File: src/rtl/execute_stage_mc_if.sv
// Decode-to-execute op bundle and execute-to-memory result bundle.
// master: drives op fields, hold/flush; slave: the execute stage.
interface execute_stage_mc_if #(
    parameter int DATA_W   = 32,
    parameter int PC_W     = 32,
    parameter int ADDR_W   = 5,
    parameter int ALU_OP_W = 3,
    parameter int NUM_BYP  = 2,
    parameter int CTRL_W   = 6,
    parameter int SEL_W    = $clog2(NUM_BYP + 1)
);
    logic                      in_valid_i;
    logic                      in_ready_o;
    logic                      hold_i;
    logic                      flush_i;
    logic [ALU_OP_W-1:0]       alu_op_i;
    logic                      alu_alt_i;
    logic                      has_imm_i;
    logic                      jump_i;
    logic                      muldiv_i;
    logic [1:0]                md_op_i;
    logic [CTRL_W-1:0]         ctrl_i;
    logic [DATA_W-1:0]         imm32_i;
    logic [PC_W-1:0]           pc_plus1_i;
    logic [DATA_W-1:0]         rf_data0_i;
    logic [DATA_W-1:0]         rf_data1_i;
    logic [ADDR_W-1:0]         rf_waddr_i;
    logic [NUM_BYP*DATA_W-1:0] byp_data_i;
    logic [SEL_W-1:0]          src0_sel_i;
    logic [SEL_W-1:0]          src1_sel_i;
    logic                      valid_o;
    logic [CTRL_W-1:0]         ctrl_o;
    logic [ADDR_W-1:0]         rf_waddr_o;
    logic [DATA_W-1:0]         result_o;
    logic [DATA_W-1:0]         mem_wdata_o;
    logic [PC_W-1:0]           pc_branch_o;
    logic                      busy_o;
    logic [ADDR_W-1:0]         rf_dst_o;

    modport master (
        output in_valid_i, hold_i, flush_i, alu_op_i, alu_alt_i,
        output has_imm_i, jump_i, muldiv_i, md_op_i, ctrl_i,
        output imm32_i, pc_plus1_i, rf_data0_i, rf_data1_i,
        output rf_waddr_i, byp_data_i, src0_sel_i, src1_sel_i,
        input  in_ready_o, valid_o, ctrl_o, rf_waddr_o, result_o,
        input  mem_wdata_o, pc_branch_o, busy_o, rf_dst_o
    );

    modport slave (
        input  in_valid_i, hold_i, flush_i, alu_op_i, alu_alt_i,
        input  has_imm_i, jump_i, muldiv_i, md_op_i, ctrl_i,
        input  imm32_i, pc_plus1_i, rf_data0_i, rf_data1_i,
        input  rf_waddr_i, byp_data_i, src0_sel_i, src1_sel_i,
        output in_ready_o, valid_o, ctrl_o, rf_waddr_o, result_o,
        output mem_wdata_o, pc_branch_o, busy_o, rf_dst_o
    );
endinterface

File: src/rtl/execute_stage_mc.sv
// Execute stage: NUM_BYP-way operand bypass, single-cycle ALU, and an
// optional iterative mul/div unit (macro EXEC_MULDIV_EN).
// Ports: clk, reset (async, active-low), bus (execute_stage_mc_if.slave).
// Without EXEC_MULDIV_EN, muldiv ops retire in one cycle with result 0.
module execute_stage_mc #(
    parameter int DATA_W   = 32,
    parameter int PC_W     = 32,
    parameter int ADDR_W   = 5,
    parameter int ALU_OP_W = 3,
    parameter int NUM_BYP  = 2,
    parameter int CTRL_W   = 6,
    parameter int SEL_W    = $clog2(NUM_BYP + 1)
) (
    input logic               clk,
    input logic               reset,
    execute_stage_mc_if.slave bus
);
    localparam int SH_W = $clog2(DATA_W);

    logic [DATA_W-1:0] w_src0;
    logic [DATA_W-1:0] w_fwd1;
    logic [DATA_W-1:0] w_src1;
    logic [DATA_W-1:0] w_alu;
    logic [DATA_W-1:0] w_sc_res;
    logic [SH_W-1:0]   w_shamt;
    logic [PC_W-1:0]   w_pc_ret;
    logic [PC_W-1:0]   w_pcb;
    logic              w_ready;
    logic              w_accept;
    logic              w_go_busy;

    logic              r_valid;
    logic [CTRL_W-1:0] r_ctrl;
    logic [ADDR_W-1:0] r_waddr;
    logic [DATA_W-1:0] r_result;
    logic [DATA_W-1:0] r_wdata;
    logic [PC_W-1:0]   r_pcb;

    // Code 0 picks RF, code k picks bypass slice k-1, anything above is 0.
    function automatic logic [DATA_W-1:0] f_sel(
        input logic [SEL_W-1:0]          sel,
        input logic [DATA_W-1:0]         rf,
        input logic [NUM_BYP*DATA_W-1:0] byp
    );
        logic [DATA_W-1:0] v;
        v = '0;
        if (sel == '0) v = rf;
        for (int k = 1; k <= NUM_BYP; k++) begin
            if (sel == SEL_W'(k)) v = byp[(k-1)*DATA_W +: DATA_W];
        end
        return v;
    endfunction

    always_comb begin
        w_src0 = f_sel(bus.src0_sel_i, bus.rf_data0_i, bus.byp_data_i);
        w_fwd1 = f_sel(bus.src1_sel_i, bus.rf_data1_i, bus.byp_data_i);
        w_src1 = bus.has_imm_i ? bus.imm32_i : w_fwd1;
    end

    assign w_shamt = w_src1[SH_W-1:0];

    always_comb begin
        w_alu = '0;
        case (bus.alu_op_i)
            ALU_OP_W'(0): begin
                if (bus.alu_alt_i) w_alu = w_src0 - w_src1;
                else               w_alu = w_src0 + w_src1;
            end
            ALU_OP_W'(1): w_alu = w_src0 << w_shamt;
            ALU_OP_W'(2): w_alu = {{(DATA_W-1){1'b0}},
                                   ($signed(w_src0) < $signed(w_src1))};
            ALU_OP_W'(3): w_alu = {{(DATA_W-1){1'b0}}, (w_src0 < w_src1)};
            ALU_OP_W'(4): w_alu = w_src0 ^ w_src1;
            ALU_OP_W'(5): begin
                if (bus.alu_alt_i)
                    w_alu = DATA_W'($signed(w_src0) >>> w_shamt);
                else
                    w_alu = w_src0 >> w_shamt;
            end
            ALU_OP_W'(6): w_alu = w_src0 | w_src1;
            default:      w_alu = w_src0 & w_src1;
        endcase
    end

    assign w_pc_ret = bus.pc_plus1_i + PC_W'(1);
    assign w_pcb    = (bus.has_imm_i && bus.jump_i) ? PC_W'(w_alu)
                    : bus.pc_plus1_i + PC_W'(bus.imm32_i);

`ifdef EXEC_MULDIV_EN
    localparam int CNT_W = $clog2(DATA_W);

    typedef enum logic {S_IDLE, S_BUSY} state_t;

    state_t              r_state;
    logic [CNT_W-1:0]    r_cnt;
    logic [1:0]          r_md_op;
    logic [DATA_W-1:0]   r_dvsr;
    logic [2*DATA_W-1:0] r_acc;
    logic [CTRL_W-1:0]   r_md_ctrl;
    logic [ADDR_W-1:0]   r_md_waddr;
    logic [DATA_W-1:0]   r_md_wdata;
    logic [PC_W-1:0]     r_md_pcb;

    logic [DATA_W:0]     w_sum;
    logic [DATA_W:0]     w_trial;
    logic [2*DATA_W-1:0] w_acc_nxt;
    logic [DATA_W-1:0]   w_md_res;

    // r_acc = {high, low}. Multiply: low starts as multiplier, partial
    // sums enter high and everything shifts right. Divide: low starts as
    // dividend, high is the running remainder; quotient bits shift into
    // low. A zero divisor never borrows, giving all-ones quotient and the
    // dividend as remainder without special casing.
    always_comb begin
        w_sum = {1'b0, r_acc[2*DATA_W-1:DATA_W]}
              + (r_acc[0] ? {1'b0, r_dvsr} : '0);
        w_trial = r_acc[2*DATA_W-1:DATA_W-1] - {1'b0, r_dvsr};
        w_acc_nxt = {r_acc[2*DATA_W-2:0], 1'b0};
        if (!r_md_op[1])
            w_acc_nxt = {w_sum, r_acc[DATA_W-1:1]};
        else if (!w_trial[DATA_W])
            w_acc_nxt = {w_trial[DATA_W-1:0], r_acc[DATA_W-2:0], 1'b1};
    end

    always_comb begin
        w_md_res = w_acc_nxt[DATA_W-1:0];
        if (r_md_op[0]) w_md_res = w_acc_nxt[2*DATA_W-1:DATA_W];
    end

    assign w_ready   = (r_state == S_IDLE) && !bus.hold_i;
    assign w_go_busy = bus.muldiv_i;
    assign w_sc_res  = bus.jump_i ? DATA_W'(w_pc_ret) : w_alu;
    assign bus.busy_o = (r_state == S_BUSY);
`else
    logic w_unused_md;

    assign w_unused_md = ^bus.md_op_i;
    assign w_ready     = !bus.hold_i;
    assign w_go_busy   = 1'b0;
    assign w_sc_res    = bus.muldiv_i ? '0
                       : bus.jump_i ? DATA_W'(w_pc_ret) : w_alu;
    assign bus.busy_o  = 1'b0;
`endif

    assign w_accept = bus.in_valid_i && w_ready && !bus.flush_i;

    always_ff @(posedge clk or negedge reset) begin
        if (!reset) begin
            r_valid    <= 1'b0;
            r_ctrl     <= '0;
            r_waddr    <= '0;
            r_result   <= '0;
            r_wdata    <= '0;
            r_pcb      <= '0;
`ifdef EXEC_MULDIV_EN
            r_state    <= S_IDLE;
            r_cnt      <= '0;
            r_md_op    <= '0;
            r_dvsr     <= '0;
            r_acc      <= '0;
            r_md_ctrl  <= '0;
            r_md_waddr <= '0;
            r_md_wdata <= '0;
            r_md_pcb   <= '0;
`endif
        end else if (bus.flush_i) begin
            r_valid <= 1'b0;
`ifdef EXEC_MULDIV_EN
            r_state <= S_IDLE;
`endif
        end else if (!bus.hold_i) begin
            r_valid <= 1'b0;
            if (w_accept && !w_go_busy) begin
                r_valid  <= 1'b1;
                r_ctrl   <= bus.ctrl_i;
                r_waddr  <= bus.rf_waddr_i;
                r_result <= w_sc_res;
                r_wdata  <= w_fwd1;
                r_pcb    <= w_pcb;
            end
`ifdef EXEC_MULDIV_EN
            if (w_accept && w_go_busy) begin
                r_state    <= S_BUSY;
                r_cnt      <= CNT_W'(DATA_W - 1);
                r_md_op    <= bus.md_op_i;
                r_dvsr     <= w_src1;
                r_acc      <= {{DATA_W{1'b0}}, w_src0};
                r_md_ctrl  <= bus.ctrl_i;
                r_md_waddr <= bus.rf_waddr_i;
                r_md_wdata <= w_fwd1;
                r_md_pcb   <= w_pcb;
            end
            if (r_state == S_BUSY) begin
                r_acc <= w_acc_nxt;
                r_cnt <= r_cnt - 1'b1;
                if (r_cnt == '0) begin
                    r_state  <= S_IDLE;
                    r_valid  <= 1'b1;
                    r_ctrl   <= r_md_ctrl;
                    r_waddr  <= r_md_waddr;
                    r_result <= w_md_res;
                    r_wdata  <= r_md_wdata;
                    r_pcb    <= r_md_pcb;
                end
            end
`endif
        end
    end

    assign bus.in_ready_o  = w_ready;
    assign bus.valid_o     = r_valid;
    assign bus.ctrl_o      = r_ctrl;
    assign bus.rf_waddr_o  = r_waddr;
    assign bus.result_o    = r_result;
    assign bus.mem_wdata_o = r_wdata;
    assign bus.pc_branch_o = r_pcb;
    assign bus.rf_dst_o    = bus.rf_waddr_i;
endmodule

File: src/flat_wrapper.sv
// flat-port wrapper written by rule: the top's interface ports become plain ports
module execute_stage_mc_flat 
#(
    parameter int DATA_W   = 32,
    parameter int PC_W     = 32,
    parameter int ADDR_W   = 5,
    parameter int ALU_OP_W = 3,
    parameter int NUM_BYP  = 2,
    parameter int CTRL_W   = 6,
    parameter int SEL_W    = $clog2(NUM_BYP + 1)
)
  (clk, reset, bus_in_valid_i, bus_hold_i, bus_flush_i, bus_alu_op_i, bus_alu_alt_i, bus_has_imm_i, bus_jump_i, bus_muldiv_i, bus_md_op_i, bus_ctrl_i, bus_imm32_i, bus_pc_plus1_i, bus_rf_data0_i, bus_rf_data1_i, bus_rf_waddr_i, bus_byp_data_i, bus_src0_sel_i, bus_src1_sel_i, bus_in_ready_o, bus_valid_o, bus_ctrl_o, bus_rf_waddr_o, bus_result_o, bus_mem_wdata_o, bus_pc_branch_o, bus_busy_o, bus_rf_dst_o);
  execute_stage_mc_if #(.DATA_W(DATA_W), .PC_W(PC_W), .ADDR_W(ADDR_W), .ALU_OP_W(ALU_OP_W), .NUM_BYP(NUM_BYP), .CTRL_W(CTRL_W), .SEL_W(SEL_W)) bus_i ();
  input logic clk;
  input logic reset;
  input wire logic [$bits(bus_i.in_valid_i)-1:0] bus_in_valid_i;
  input wire logic [$bits(bus_i.hold_i)-1:0] bus_hold_i;
  input wire logic [$bits(bus_i.flush_i)-1:0] bus_flush_i;
  input wire logic [$bits(bus_i.alu_op_i)-1:0] bus_alu_op_i;
  input wire logic [$bits(bus_i.alu_alt_i)-1:0] bus_alu_alt_i;
  input wire logic [$bits(bus_i.has_imm_i)-1:0] bus_has_imm_i;
  input wire logic [$bits(bus_i.jump_i)-1:0] bus_jump_i;
  input wire logic [$bits(bus_i.muldiv_i)-1:0] bus_muldiv_i;
  input wire logic [$bits(bus_i.md_op_i)-1:0] bus_md_op_i;
  input wire logic [$bits(bus_i.ctrl_i)-1:0] bus_ctrl_i;
  input wire logic [$bits(bus_i.imm32_i)-1:0] bus_imm32_i;
  input wire logic [$bits(bus_i.pc_plus1_i)-1:0] bus_pc_plus1_i;
  input wire logic [$bits(bus_i.rf_data0_i)-1:0] bus_rf_data0_i;
  input wire logic [$bits(bus_i.rf_data1_i)-1:0] bus_rf_data1_i;
  input wire logic [$bits(bus_i.rf_waddr_i)-1:0] bus_rf_waddr_i;
  input wire logic [$bits(bus_i.byp_data_i)-1:0] bus_byp_data_i;
  input wire logic [$bits(bus_i.src0_sel_i)-1:0] bus_src0_sel_i;
  input wire logic [$bits(bus_i.src1_sel_i)-1:0] bus_src1_sel_i;
  output wire logic [$bits(bus_i.in_ready_o)-1:0] bus_in_ready_o;
  output wire logic [$bits(bus_i.valid_o)-1:0] bus_valid_o;
  output wire logic [$bits(bus_i.ctrl_o)-1:0] bus_ctrl_o;
  output wire logic [$bits(bus_i.rf_waddr_o)-1:0] bus_rf_waddr_o;
  output wire logic [$bits(bus_i.result_o)-1:0] bus_result_o;
  output wire logic [$bits(bus_i.mem_wdata_o)-1:0] bus_mem_wdata_o;
  output wire logic [$bits(bus_i.pc_branch_o)-1:0] bus_pc_branch_o;
  output wire logic [$bits(bus_i.busy_o)-1:0] bus_busy_o;
  output wire logic [$bits(bus_i.rf_dst_o)-1:0] bus_rf_dst_o;
  assign bus_i.in_valid_i = bus_in_valid_i;
  assign bus_i.hold_i = bus_hold_i;
  assign bus_i.flush_i = bus_flush_i;
  assign bus_i.alu_op_i = bus_alu_op_i;
  assign bus_i.alu_alt_i = bus_alu_alt_i;
  assign bus_i.has_imm_i = bus_has_imm_i;
  assign bus_i.jump_i = bus_jump_i;
  assign bus_i.muldiv_i = bus_muldiv_i;
  assign bus_i.md_op_i = bus_md_op_i;
  assign bus_i.ctrl_i = bus_ctrl_i;
  assign bus_i.imm32_i = bus_imm32_i;
  assign bus_i.pc_plus1_i = bus_pc_plus1_i;
  assign bus_i.rf_data0_i = bus_rf_data0_i;
  assign bus_i.rf_data1_i = bus_rf_data1_i;
  assign bus_i.rf_waddr_i = bus_rf_waddr_i;
  assign bus_i.byp_data_i = bus_byp_data_i;
  assign bus_i.src0_sel_i = bus_src0_sel_i;
  assign bus_i.src1_sel_i = bus_src1_sel_i;
  assign bus_in_ready_o = bus_i.in_ready_o;
  assign bus_valid_o = bus_i.valid_o;
  assign bus_ctrl_o = bus_i.ctrl_o;
  assign bus_rf_waddr_o = bus_i.rf_waddr_o;
  assign bus_result_o = bus_i.result_o;
  assign bus_mem_wdata_o = bus_i.mem_wdata_o;
  assign bus_pc_branch_o = bus_i.pc_branch_o;
  assign bus_busy_o = bus_i.busy_o;
  assign bus_rf_dst_o = bus_i.rf_dst_o;
  execute_stage_mc #(.DATA_W(DATA_W), .PC_W(PC_W), .ADDR_W(ADDR_W), .ALU_OP_W(ALU_OP_W), .NUM_BYP(NUM_BYP), .CTRL_W(CTRL_W), .SEL_W(SEL_W)) u_core (.clk(clk), .reset(reset), .bus(bus_i));
endmodule
File: config.mk
export PLATFORM = asap7
export DESIGN_NAME = execute_stage_mc_flat
export DESIGN_NICKNAME = d
export VERILOG_FILES = /design/src/rtl/execute_stage_mc_if.sv /design/src/rtl/execute_stage_mc.sv /design/src/flat_wrapper.sv
export SDC_FILE = /design/constraint.sdc
export NUM_CORES = 1
export LEC_CHECK = 0
export ABC_CLOCK_PERIOD_IN_PS = 700
export BUFFER_PORTS_ARGS = -buffer_cell BUFx2_ASAP7_75t_R
export CORE_MARGIN = 1.2
export CORE_UTILIZATION = 44
export CORNER = BC
export CTS_BUF_LIST = BUFx4_ASAP7_75t_R
export CTS_CLUSTER_DIAMETER = 8
export DETAILED_ROUTE_END_ITERATION = 12
export HOLD_SLACK_MARGIN = 3.0
export PLACE_DENSITY = 0.63
export SETUP_SLACK_MARGIN = 20.0
export SLEW_MARGIN = 20
export SYNTH_ARGS = -nofsm -noshare
export SYNTH_HDL_FRONTEND = slang
export SYNTH_SLANG_ARGS = --single-unit
File: constraint.sdc
# times in ps, capacitances in fF
create_clock -name clk -period 700 [get_ports clk]
set_clock_uncertainty 15 [all_clocks]
set_input_delay 35 -clock clk [delete_from_list [all_inputs] [get_ports clk]]
set_output_delay 35 -clock clk [all_outputs]
set_load 10 [all_outputs]
# Word level (Yosys, flattened, before mapping)
# Index checks and enable logic that the tools add are counted.
# op_classes
addsub	4
magnitude_cmp	2
n_eq_ne	11
shift	3
muxes	16
n_bitwise	5
n_reduce_logical	9
# op_table
operator	n
$mux 32	12
$pmux 32 s7	1
$add 32x32->32	2
$lt 32x32->1	2
$add 32x1->32 const B	1
$and 32x32->32	1
$or 32x32->32	1
$shl 32x5->32	1
$shr 32x5->32	1
$sshr 32x5->32	1
$sub 32x32->32	1
$xor 32x32->32	1
$eq 3x3->1 const B	3
$eq 3x2->1 const B	2
$eq 2x1->1 const B	2
$eq 2x2->1 const B	2
$logic_not 2->1	2
$eq 3x1->1 const B	1
$logic_and 1x1->1	3
$logic_not 3->1	1
$mux 1	3
$reduce_and 3->1	1
$logic_not 1->1	2
$ne 2x1->1 const B	1
$not 1->1	2
# word_totals
regBits	108
input_bits	221
output_inout_bits	115
word_cells	56

# Logic depth before layout (Yosys ltp)
# Gate-level depths: netlist (run 1).
# depth
ltp_word	10
mapped_depth	21
ltp_nobuf	16

# Least setup slack after synthesis (run 1)
# OpenSTA, ideal clock, no wires.
# synth_timing
path_type	input-to-reg
from	input bus_has_imm_i
to	register u_core.r_result[28], in the netlist u_core.bus.result_o[28]
arrival_ps	437.5
t_required_ps	679.1
setup_slack_ps	241.6
path_stages	21
path_buffers	6
path_cell_list	BUFx6f INVx3 BUFx3 OR2x2 BUFx2 AND2x2 INVx2 BUFx3 BUFx3 BUFx3 FAx1 AOI21x1 OA22x2 AOI211x1 AOI211x1 AO221x2 AOI21x1 OA211x2 OR3x1 AO221x1 AO32x1
# synth_between
elab_chain_len	6
# synth_rtl
element	line_no	source
start, declared	flat_wrapper.sv:21	input wire logic [$bits(bus_i.has_imm_i)-1:0] bus_has_imm_i;
$mux 32 (*)	execute_stage_mc.sv:57	w_src1 = bus.has_imm_i ? bus.imm32_i : w_fwd1;
$add 32x32->32 (tied with other cells)	execute_stage_mc.sv:67	else w_alu = w_src0 + w_src1;
$mux 32, on equally long branches	execute_stage_mc.sv:66, execute_stage_mc.sv:75	
$pmux 32 s7 (*)	execute_stage_mc.sv:64	case (bus.alu_op_i)
$mux 32 (*)	execute_stage_mc.sv:141	: bus.jump_i ? DATA_W'(w_pc_ret) : w_alu;
$mux 32 (*)	execute_stage_mc.sv:140	assign w_sc_res = bus.muldiv_i ? '0
end signal, assigned	execute_stage_mc.sv:177	r_result <= w_sc_res;
end, declared	execute_stage_mc.sv:35	logic [DATA_W-1:0] r_result;
# Mark *: on every way between the ends. The rest lies on a longest branch, timed or not.
# A chain may end at the register's enable or synchronous reset.

# Worst setup path after layout (run 1)
# layout_timing
from	input bus_src1_sel_i[1]
to	register u_core.r_result[28], in the netlist u_core.bus.result_o[28]
# layout_between
elab_chain_len	10
# layout_rtl
element	line_no	source
start, declared	flat_wrapper.sv:33	input wire logic [$bits(bus_i.src1_sel_i)-1:0] bus_src1_sel_i;
$logic_not 2->1	execute_stage_mc.sv:47	if (sel == '0) v = rf;
$mux 32	execute_stage_mc.sv:47	
$mux 32	execute_stage_mc.sv:49	if (sel == SEL_W'(k)) v = byp[(k-1)*DATA_W +: DATA_W];
$mux 32 (*)	execute_stage_mc.sv:49	
$mux 32 (*)	execute_stage_mc.sv:57	
$add 32x32->32 (tied with other cells)	execute_stage_mc.sv:67	
$mux 32, on equally long branches	execute_stage_mc.sv:66, execute_stage_mc.sv:75	
$pmux 32 s7 (*)	execute_stage_mc.sv:64	
$mux 32 (*)	execute_stage_mc.sv:141	
$mux 32 (*)	execute_stage_mc.sv:140	
# Marks and branches as above.

==> out/qor.csv, run 1 <==
metric,value,unit
share of layout cells above drive strength 1,45.14,%
Critical Path Source Type,input pin,
Final Hold Vio Count,0,
"Max FO, Critical Path",57,
Cell Pwr Density,4780,nW/um^2
average size of a mapped cell,0.1143,sq um
worst r2r dst,u_core.bus.result_o[29]$_DFFE_PN0P_,
Yosys warnings,1,
vias post-DR,28180,
# setup viols final,0,
GRT M2 Usage,33.57,%
Fin Setup TNS,0,ps
Int Power,766.2,uW
hold path depth,4,
post-route minimum period,587.0,ps
Post-CTS Resized,0,
Worst R2R Setup Slack,570,ps
worst reg2reg startpoint,u_core.bus.result_o[29]$_DFFE_PN0P_,
Filler cells,3615,
CTS Buf Count,9,
H-tree Lvls,3,
first-pass GRT wire length,14780,microns
Pwr Total,1541,uW
M4 GRT Util,4.916,%
CTS root buf,BUFx4,
final WL,10350,microns
"Reg clk slew, reported paths",25,ps
worst endpoint required time,734,ps
DRT antenna net count,0,
Core Box Area,652.4,sq um
CP peak stage delay,62,ps
"Seq/Total Area, Yosys",13.99,%
drc violations,0,
GR Util M3,29.94,%
DR WL/cell,3.302,microns
Worst VDD drop,1.940,mV
Flop pwr share,17.4,%
RD Place Congestion,0.6521,
Post-Syn Area,292.6,sq um
Max-slew headroom,27.96,%
Comb power frac,74.3,%
Die Height,28.19,microns
P_leak,0.1979,uW
CTS max path bufs,2,
"Clk Latency, worst-skew pair",54,ps
Hold Path End,u_core.bus.mem_wdata_o[22]$_DFFE_PN0P_,
critical-path cell list,BUFx2 -> INVx3 -> AO21x1 -> AO221x1 -> AND2x2 -> INVx2 -> FAx1 -> AOI21x1 -> OA22x2 -> AOI211x1 -> AOI211x1 -> AO221x2 -> AOI21x1 -> OA211x2 -> OR3x1 -> AO221x1 -> AO32x1,
global route hottest layer,M2,
Yosys top cell area share,13.99,%
Gate Count Post-Synth,2560,
Synth area leader,DFFASRHQNx1,
Syn-to-layout area delta,10.15,%
Die ar.,794.5,sq um
die width,28.19,microns
register bit count reported by yosys,108,
GRT overflow,0,
worst-path cell with the longest stage delay,INVx3,
Crit path arrival time,621,ps
final period utilization,83.85,%
vias per cell,8.985,
vias in the first global route,24210,
Initial Util,44.85,%
Sw Pwr,774.3,uW
post-layout util,49.40,%
Max Cap Viol,0,
Nets,3119,
worst reg2reg path depth,4,
# diodes,0,
ys async rst share,100.0,%
crit end category,register,
worst hold margin,6.917,ps
Max Fclk,1704,MHz
synth top area cells,"DFFASRHQNx1, AO21x1, AND2x2",
status,finished clean,
Initial DRC Count,817,
Clk pwr share,8.3,%
PortBufs,332,
largest net degree at the start of global routing,109,
switch share,50.26,%
Ports,336,
HP Start,bus_rf_data1_i[22],
dpl hpwl,8325,microns
ys flop type,DFFASRHQNx1,
crit path kind,in -> reg,
Hold Path Class,in -> reg,
CTS tree,done,
unrepaired setup endpoints after global routing,no,
postcts setup bufs,0,
CTS Sinks,108,
CTS Hold Bufs,66,
drt pass-1 iters,5,
max-slew violation count,0,
# rows,94,
GRT Total Usage,14.90,%
Yosys cell types,54,
worst slew pin tran,230.5,ps
==> how the worst max path moves through the flow <==
stage,slack (ps),startpoint,cells past startpoint,end
2_1_floorplan,242,bus_has_imm_i,21,u_core.bus.result_o[28]$_DFFE_PN0P_
3_3_place_gp,86,bus_src1_sel_i[1],17,u_core.bus.result_o[28]$_DFFE_PN0P_
3_5_place_dp,82,bus_src1_sel_i[1],17,u_core.bus.result_o[28]$_DFFE_PN0P_
4_1_cts,141,bus_src1_sel_i[1],17,u_core.bus.result_o[28]$_DFFE_PN0P_
5_1_grt,103,bus_src1_sel_i[1],17,u_core.bus.result_o[28]$_DFFE_PN0P_
6_report,113,bus_src1_sel_i[1],17,u_core.bus.result_o[28]$_DFFE_PN0P_
==> power by group through the flow <==
stage / logic [uW] / registers (uW) / clock network [uW]
2_1_floorplan: 930 / 270 / 0
4_1_cts: 1130 / 268 / 128
3_3_place_gp: 1110 / 273 / 0
5_1_grt: 1180 / 269 / 135
6_report: 1150 / 267 / 128
3_5_place_dp: 1120 / 274 / 0
==> kinds of logic (layout without fill, tap and decap cells) <==
group,count (synthesis),in the layout,share of synthesized area [%]
and+or+nand+nor,821,821,25.64
DFF,108,108,13.99
xor gates and xnor gates,149,149,8.172
AOI/OAI and AO/OA,1035,1035,40.87
other,2,109,0.02990
buffers and inverters,375,608,8.107
adders and majority gates,70,70,3.189
==> area by class of cell <==
class | count | area (sq um) | area share [%]
tap | 236 | 6.882 | 2.135
sequential | 108 | 40.94 | 12.70
multi-input combinational | 2075 | 227.9 | 70.70
timing repair buffer | 434 | 32.85 | 10.19
inverter | 159 | 7.042 | 2.185
clock buffer | 9 | 0.9185 | 0.2850
clock inverter | 6 | 1.021 | 0.3167
tie | 109 | 4.768 | 1.479
==> registers in the layout, summed over array words and instances (netlist names) <==
name and cells:
u_core.bus.valid_o 1, u_core.bus.ctrl_o 6, u_core.bus.rf_waddr_o 5, u_core.bus.result_o 32, u_core.bus.mem_wdata_o 32, u_core.bus.pc_branch_o 32
==> Yosys cell counts (2+ instances only) <==
cell type	instances
AND2x2	288
AND3x1	111
AND3x2	2
AND4x1	50
AND5x2	2
AO211x2	5
AO21x1	380
AO221x1	79
AO221x2	2
AO222x2	3
AO22x1	64
AO22x2	2
AO31x2	10
AO32x1	42
AOI211x1	36
AOI21x1	44
AOI221x1	30
AOI22x1	35
BUFx2	186
BUFx3	22
BUFx4f	3
BUFx6f	4
DFFASRHQNx1	108
FAx1	2
INVx1	155
INVx2	2
INVx3	2
MAJx2	68
NAND2x1	142
NAND3x1	12
NOR2x1	63
NOR3x1	10
OA211x2	111
OA21x2	139
OA22x2	7
OA31x2	4
OAI21x1	34
OAI22x1	6
OR2x2	58
OR3x1	69
OR4x1	9
XNOR2x2	100
XOR2x2	48
==> layout by cell type, fill, tap and decap left out, drive strengths merged, types with 2 or more instances in the layout <==
| cell type | count |
|---|---|
| XOR2 | 48 |
| OAI21 | 34 |
| AO222 | 3 |
| AO221 | 81 |
| OR3 | 69 |
| AND5 | 3 |
| BUF | 443 |
| DFFASRHQN | 108 |
| TIEHI | 108 |
| AND4 | 51 |
| OA22 | 7 |
| AO31 | 10 |
| MAJ | 68 |
| AO211 | 5 |
| AND3 | 114 |
| OAI22 | 6 |
| CKINVDC | 2 |
| XNOR2 | 101 |
| OA31 | 4 |
| OA211 | 111 |
| OA21 | 139 |
| INV | 163 |
| NOR3 | 10 |
| AO21 | 380 |
| AO32 | 42 |
| AO22 | 66 |
| NAND3 | 12 |
| AOI22 | 35 |
| AOI211 | 36 |
| NAND2 | 142 |
| NOR2 | 64 |
| AND2 | 289 |
| AOI221 | 30 |
| FA | 2 |
| AOI21 | 44 |
| OR4 | 9 |
| OR2 | 58 |
==> metrics by stage <==
step	setup slack (ps)	area, sq um	instances
6_report	113.0	322.3	3136
5_1_grt	103.0	322.3	3136
4_1_cts	140.6	321.3	3129
3_5_place_dp	82.04	314.5	3048
3_3_place_gp	86.38	314.5	3048
2_1_floorplan	241.6	297.3	2667
==> critical path, delay by kind of cell <==
kind / cells / cell delay [ps]
compound gates: 11 / 302
fa+ha+maj: 1 / 39
buf+inv: 3 / 142
simple gates: 2 / 51
==> per-layer routing <==
metal | vias up | wire length [microns]
M2 | 15440 | 3485
M1 | 9900 | -
M5 | 2 | 524
M3 | 2513 | 4906
M6 | 0 | 1
M7 | - | 0
M4 | 322 | 1436
No activity file was read; power rests on OpenSTA's default activity.
==> run 2, diff against run 1 <==
--- a/config.mk
+++ b/config.mk
@@ -5,7 +5,7 @@
 export SDC_FILE = /design/constraint.sdc
 export NUM_CORES = 1
 export LEC_CHECK = 0
-export ABC_CLOCK_PERIOD_IN_PS = 700
+export ABC_CLOCK_PERIOD_IN_PS = 580
 export BUFFER_PORTS_ARGS = -buffer_cell BUFx2_ASAP7_75t_R
 export CORE_MARGIN = 1.2
 export CORE_UTILIZATION = 44
==> constraint.sdc (replaced) <==
# times in ps, capacitances in fF
create_clock -name clk -period 580 [get_ports clk]
set_clock_uncertainty 15 [all_clocks]
set_input_delay 29 -clock clk [delete_from_list [all_inputs] [get_ports clk]]
set_output_delay 29 -clock clk [all_outputs]
set_load 10 [all_outputs]
==> out/qor.csv, run 2 (same netlist as run 1, synthesis figures left out) <==
metric,value,unit
status,finished clean,
Core Box Area,652.4,sq um
unrepaired setup endpoints after global routing,no,
postcts setup bufs,0,
register area,40.94,sq um
# rows,94,
worst endpoint required time,615,ps
Die Height,28.19,microns
Syn-to-layout area delta,11.11,%
GRT Total Usage,14.95,%
"Reg clk slew, reported paths",24,ps
Worst Setup EP,u_core.bus.pc_branch_o[29]$_DFFE_PN0P_,
CTS root buf,BUFx4,
worst reg2reg path depth,6,
Filler cells,3529,
Clk pwr share,7.8,%
P_leak,0.2005,uW
CTS Hold Bufs,115,
DR WL/cell,3.266,microns
Hold Path Class,in -> reg,
Worst R2R Setup Slack,438,ps
switch share,50.15,%
crit end category,register,
Max-slew headroom,31.02,%
post-route minimum period,500.7,ps
DRT antenna net count,0,
CP startpoint,bus_src1_sel_i[1],
H-tree Lvls,3,
"Clk Latency, worst-skew pair",54,ps
CTS Buf Count,9,
post-route cell area,325.1,sq um
final WL,10390,microns
worst r2r dst,u_core.bus.valid_o$_DFFE_PN0P_,
worst reg2reg startpoint,u_core.bus.valid_o$_DFFE_PN0P_,
Nets,3166,
largest net degree at the start of global routing,81,
Worst VDD drop,1.993,mV
Sw Pwr,931.9,uW
final period utilization,86.33,%
"commonest non-fill, non-tap cells in the layout","BUFx2, AO21x1, AND2x2",
Fin Setup TNS,0,ps
# setup viols final,0,
Ports,336,
CTS Sinks,108,
share of layout cells above drive strength 1,45.99,%
Initial DRC Count,901,
first-pass GRT wire length,14850,microns
CTS tree,done,
Die ar.,794.5,sq um
GRT overflow,0,
die width,28.19,microns
Max Fclk,1997,MHz
Max Cap Viol,0,
"Max FO, Critical Path",63,
Flop pwr share,17.4,%
# diodes,0,
Final Hold Vio Count,0,
max-slew violation count,0,
multi-input logic area,227.9,sq um
vias in the first global route,24260,
PortBufs,332,
Critical Path Source Type,input pin,
Area after DPL,314.9,sq um
crit path kind,in -> reg,
worst slew pin tran,220.7,ps
CTS max path bufs,2,
Crit path arrival time,536,ps
dpl hpwl,8355,microns
Comb power frac,74.8,%
Initial Util,44.85,%
Int Power,926.0,uW
vias per cell,8.943,
"commonest non-fill, non-tap cell in the layout",BUFx2,
drt pass-1 iters,5,
drc violations,0,
vias post-DR,28460,
Post-CTS Resized,0,
RD Place Congestion,0.6533,
Cell Pwr Density,5715,nW/um^2
-- run 2: through the flow --
stage	power, uW	instances	setup WS (ps)	utilization (%)	hold WS (ps)
5_1_grt	1903	3182	81.27	49.83	3.064
2_1_floorplan	1448	2667	127.6	-	-2.904
3_5_place_dp	1681	3049	47.98	48.26	24.38
3_3_place_gp	1675	3049	55.96	48.26	24.35
6_report	1858	3182	79.29	49.83	5.231
4_1_cts	1840	3178	105.4	49.79	3.020
-- run 2: critical path: stages --
cell and delay (ps):
BUFx2 37, INVx3 35, AND2x2 33, AO221x1 49, AND2x2 28, INVx2 23
BUFx6f 31, OR3x1 39, OA211x2 27, OR4x1 26, OA211x2 27, OR3x1 21
AO221x1 24, OA21x2 18, OR2x2 18, OA211x2 22
-- run 2: how the worst min path moves through the flow --
stage                                                    from                                endpoint  slack [ps]  cells after the start
after global placement    u_core.bus.result_o[30]$_DFFE_PN0P_     u_core.bus.result_o[30]$_DFFE_PN0P_          24                      1
final                                           bus_ctrl_i[5]        u_core.bus.ctrl_o[5]$_DFFE_PN0P_           5                      5
after floorplan                                         reset        u_core.bus.ctrl_o[0]$_DFFE_PN0P_          -3                      0
after CTS                                  bus_rf_data1_i[12]  u_core.bus.mem_wdata_o[12]$_DFFE_PN0P_           3                      4
after global routing                        bus_rf_data1_i[2]   u_core.bus.mem_wdata_o[2]$_DFFE_PN0P_           3                      4
after detailed placement  u_core.bus.result_o[30]$_DFFE_PN0P_     u_core.bus.result_o[30]$_DFFE_PN0P_          24                      1
-- run 2: area by class of cell --
type,instances,share of cell area [%]
Multi-Input combinational cell,2075,70.09
Sequential cell,108,12.59
Timing Repair Buffer,481,11.08
Inverter,159,2.166
Tap cell,236,2.117
Tie cell,109,1.466
Clock buffer,9,0.2825
Clock inverter,5,0.2018
-- run 2: per-layer routing --
metal | global-route usage, % | routed length, microns | vias up | part of all wire [%]
M1 | - | - | 9993 | -
M2 | 33.96 | 3503 | 15490 | 34
M3 | 30.25 | 4954 | 2678 | 48
M4 | 4.607 | 1450 | 296 | 14
M5 | 3.837 | 476 | 2 | 4.6
M6 | 0 | 0 | 2 | 0
M7 | 0.1052 | 8 | - | 0.077
-- run 2: power groups by stage --
stage | clock network, uW | registers (uW) | logic (uW)
5_1_grt | 154 | 325 | 1420
4_1_cts | 146 | 323 | 1370
3_5_place_dp | 0 | 330 | 1350
3_3_place_gp | 0 | 330 | 1340
6_report | 146 | 323 | 1390
2_1_floorplan | 0 | 326 | 1120
==> run 3, diff against run 2 <==
--- a/config.mk
+++ b/config.mk
@@ -8,13 +8,13 @@
 export ABC_CLOCK_PERIOD_IN_PS = 580
 export BUFFER_PORTS_ARGS = -buffer_cell BUFx2_ASAP7_75t_R
 export CORE_MARGIN = 1.2
-export CORE_UTILIZATION = 44
+export CORE_UTILIZATION = 60
 export CORNER = BC
 export CTS_BUF_LIST = BUFx4_ASAP7_75t_R
 export CTS_CLUSTER_DIAMETER = 8
 export DETAILED_ROUTE_END_ITERATION = 12
 export HOLD_SLACK_MARGIN = 3.0
-export PLACE_DENSITY = 0.63
+export PLACE_DENSITY = 0.81
 export SETUP_SLACK_MARGIN = 20.0
 export SLEW_MARGIN = 20
 export SYNTH_ARGS = -nofsm -noshare
==> out/qor.csv, run 3 (same netlist as run 1, synthesis figures left out) <==
metric,value,unit
"delay-heaviest family, CP",compound AO/OA/AOI/OAI gates,
worst reg2reg path depth,6,
Max Fclk,1995,MHz
final period utilization,86.42,%
RD Place Congestion,0.6784,
Syn-to-layout area delta,10.54,%
share of layout cells above drive strength 1,46.10,%
vias per cell,9.248,
first-pass GRT wire length,14270,microns
worst endpoint required time,605,ps
worst path bufs/invs,2,
critical-path cell list,BUFx2 -> AND2x2 -> AO221x1 -> AND2x2 -> INVx2 -> FAx1 -> AOI21x1 -> OA22x2 -> AOI211x1 -> AOI211x1 -> AO221x2 -> AO32x1 -> AO21x1 -> OAI21x1 -> AO21x1 -> AO22x1,
P_leak,0.2004,uW
drc violations,0,
Crit path arrival time,526,ps
GRT overflow,0,
GRT Total Usage,18.92,%
CP peak stage delay,51,ps
unrepaired setup endpoints after global routing,no,
H-tree Lvls,3,
largest net degree at the start of global routing,72,
Final Hold Vio Count,0,
post-route minimum period,501.3,ps
Worst VDD drop,5.953,mV
DRT antenna net count,0,
CTS Sinks,108,
Die ar.,599.4,sq um
"Max FO, Critical Path",27,
final WL,9854,microns
vias post-DR,28800,
post-layout util,67.13,%
# rows,81,
PortBufs,332,
Max Cap Viol,0,
DR WL/cell,3.164,microns
vias in the first global route,24890,
Max-slew headroom,22.11,%
CTS max path bufs,2,
fin cells,3114,
CTS root buf,BUFx4,
worst slew pin tran,249.2,ps
Fin Setup TNS,0,ps
dpl hpwl,7774,microns
worst-path cell with the longest stage delay,AO221x1,
postcts setup bufs,0,
crit end category,register,
"commonest non-fill, non-tap cells in the layout","BUFx2, AO21x1, AND2x2",
die width,24.48,microns
status,finished clean,
Critical Path Source Type,input pin,
# setup viols final,0,
Nets,3170,
"commonest non-fill, non-tap cell in the layout",BUFx2,
drt pass-1 iters,4,
Inst Count DP,2977,
max-slew violation count,0,
Core Box Area,481.8,sq um
Ports,336,
Die Height,24.48,microns
crit path kind,in -> reg,
CTS tree,done,
Initial Util,60.73,%
Hold Path Class,in -> reg,
Cell Pwr Density,5771,nW/um^2
Levels on crit path,16,
Post-CTS Resized,0,
Initial DRC Count,938,
hold path depth,4,
# diodes,0,
"Clk Latency, worst-skew pair",54,ps
Pwr Total,1867,uW
CTS Buf Count,9,
"Reg clk slew, reported paths",29,ps
## run 3: repair_timing
| action | in CTS | in global routing |
|---|---|---|
| setup endpoints to repair | 0 | 0 |
| hold endpoints to repair | 98 | 6 |
| hold buffers | 115 | 6 |
## run 3: worst paths after layout
path | start | end | slack (ps)
setup / recovery | bus_src1_sel_i[0] | u_core.bus.pc_branch_o[0]$_DFFE_PN0P_ | 79
hold / removal | bus_pc_plus1_i[23] | u_core.bus.result_o[23]$_DFFE_PN0P_ | 4
setup reg to reg | u_core.bus.valid_o$_DFFE_PN0P_ | u_core.bus.valid_o$_DFFE_PN0P_ | 437
hold reg to reg | u_core.bus.result_o[30]$_DFFE_PN0P_ | u_core.bus.result_o[30]$_DFFE_PN0P_ | 25
max in group asynchronous | reset | u_core.bus.mem_wdata_o[0]$_DFFE_PN0P_ | 473
min in group asynchronous | reset | u_core.bus.pc_branch_o[25]$_DFFE_PN0P_ | 18
## run 3: final cells by class
class                           instances  area [sq um]
Inverter                              159         7.042
Clock buffer                            9        0.9185
Sequential cell                       108         40.94
Multi-Input combinational cell       2075         227.9
Tap cell                              162         4.724
Tie cell                              109         4.768
Fill cell                            2461         158.4
Timing Repair Buffer                  485         36.06
Clock inverter                          7         1.123
## run 3: power breakdown
part	switching, uW	total, uW	internal, uW
Clock	112	159	47.5
Combinational	803	1380	581
Sequential	23.2	324	301
Total	937	1870	929
## run 3: per-layer routing
metal	vias up	wire length [microns]	GRT usage, %
M1	10000	-	-
M4	437	1815	6.769
M7	-	4	0.08475
M3	3298	4702	38.97
M6	2	10	0.04126
M5	12	593	5.938
M2	15050	2727	40.50
## run 3: worst register-to-register path: stages, from the launching register on
cell	delay, ps
DFFASRHQNx1	43
INVx1	10
AND2x2	15
AO21x1	11
BUFx2	13
AND2x2	14
BUFx2	12
## run 3: through the flow
stage                     setup WS [ps]  instance area, sq um  hold WS [ps]
after floorplan                   127.6                 297.3        -2.904
after global placement            48.99                 312.6         23.59
after detailed placement          40.14                 312.6         24.69
after CTS                         98.84                 323.0         3.090
after global routing              77.44                 323.4         3.324
final                             78.74                 323.4         4.428
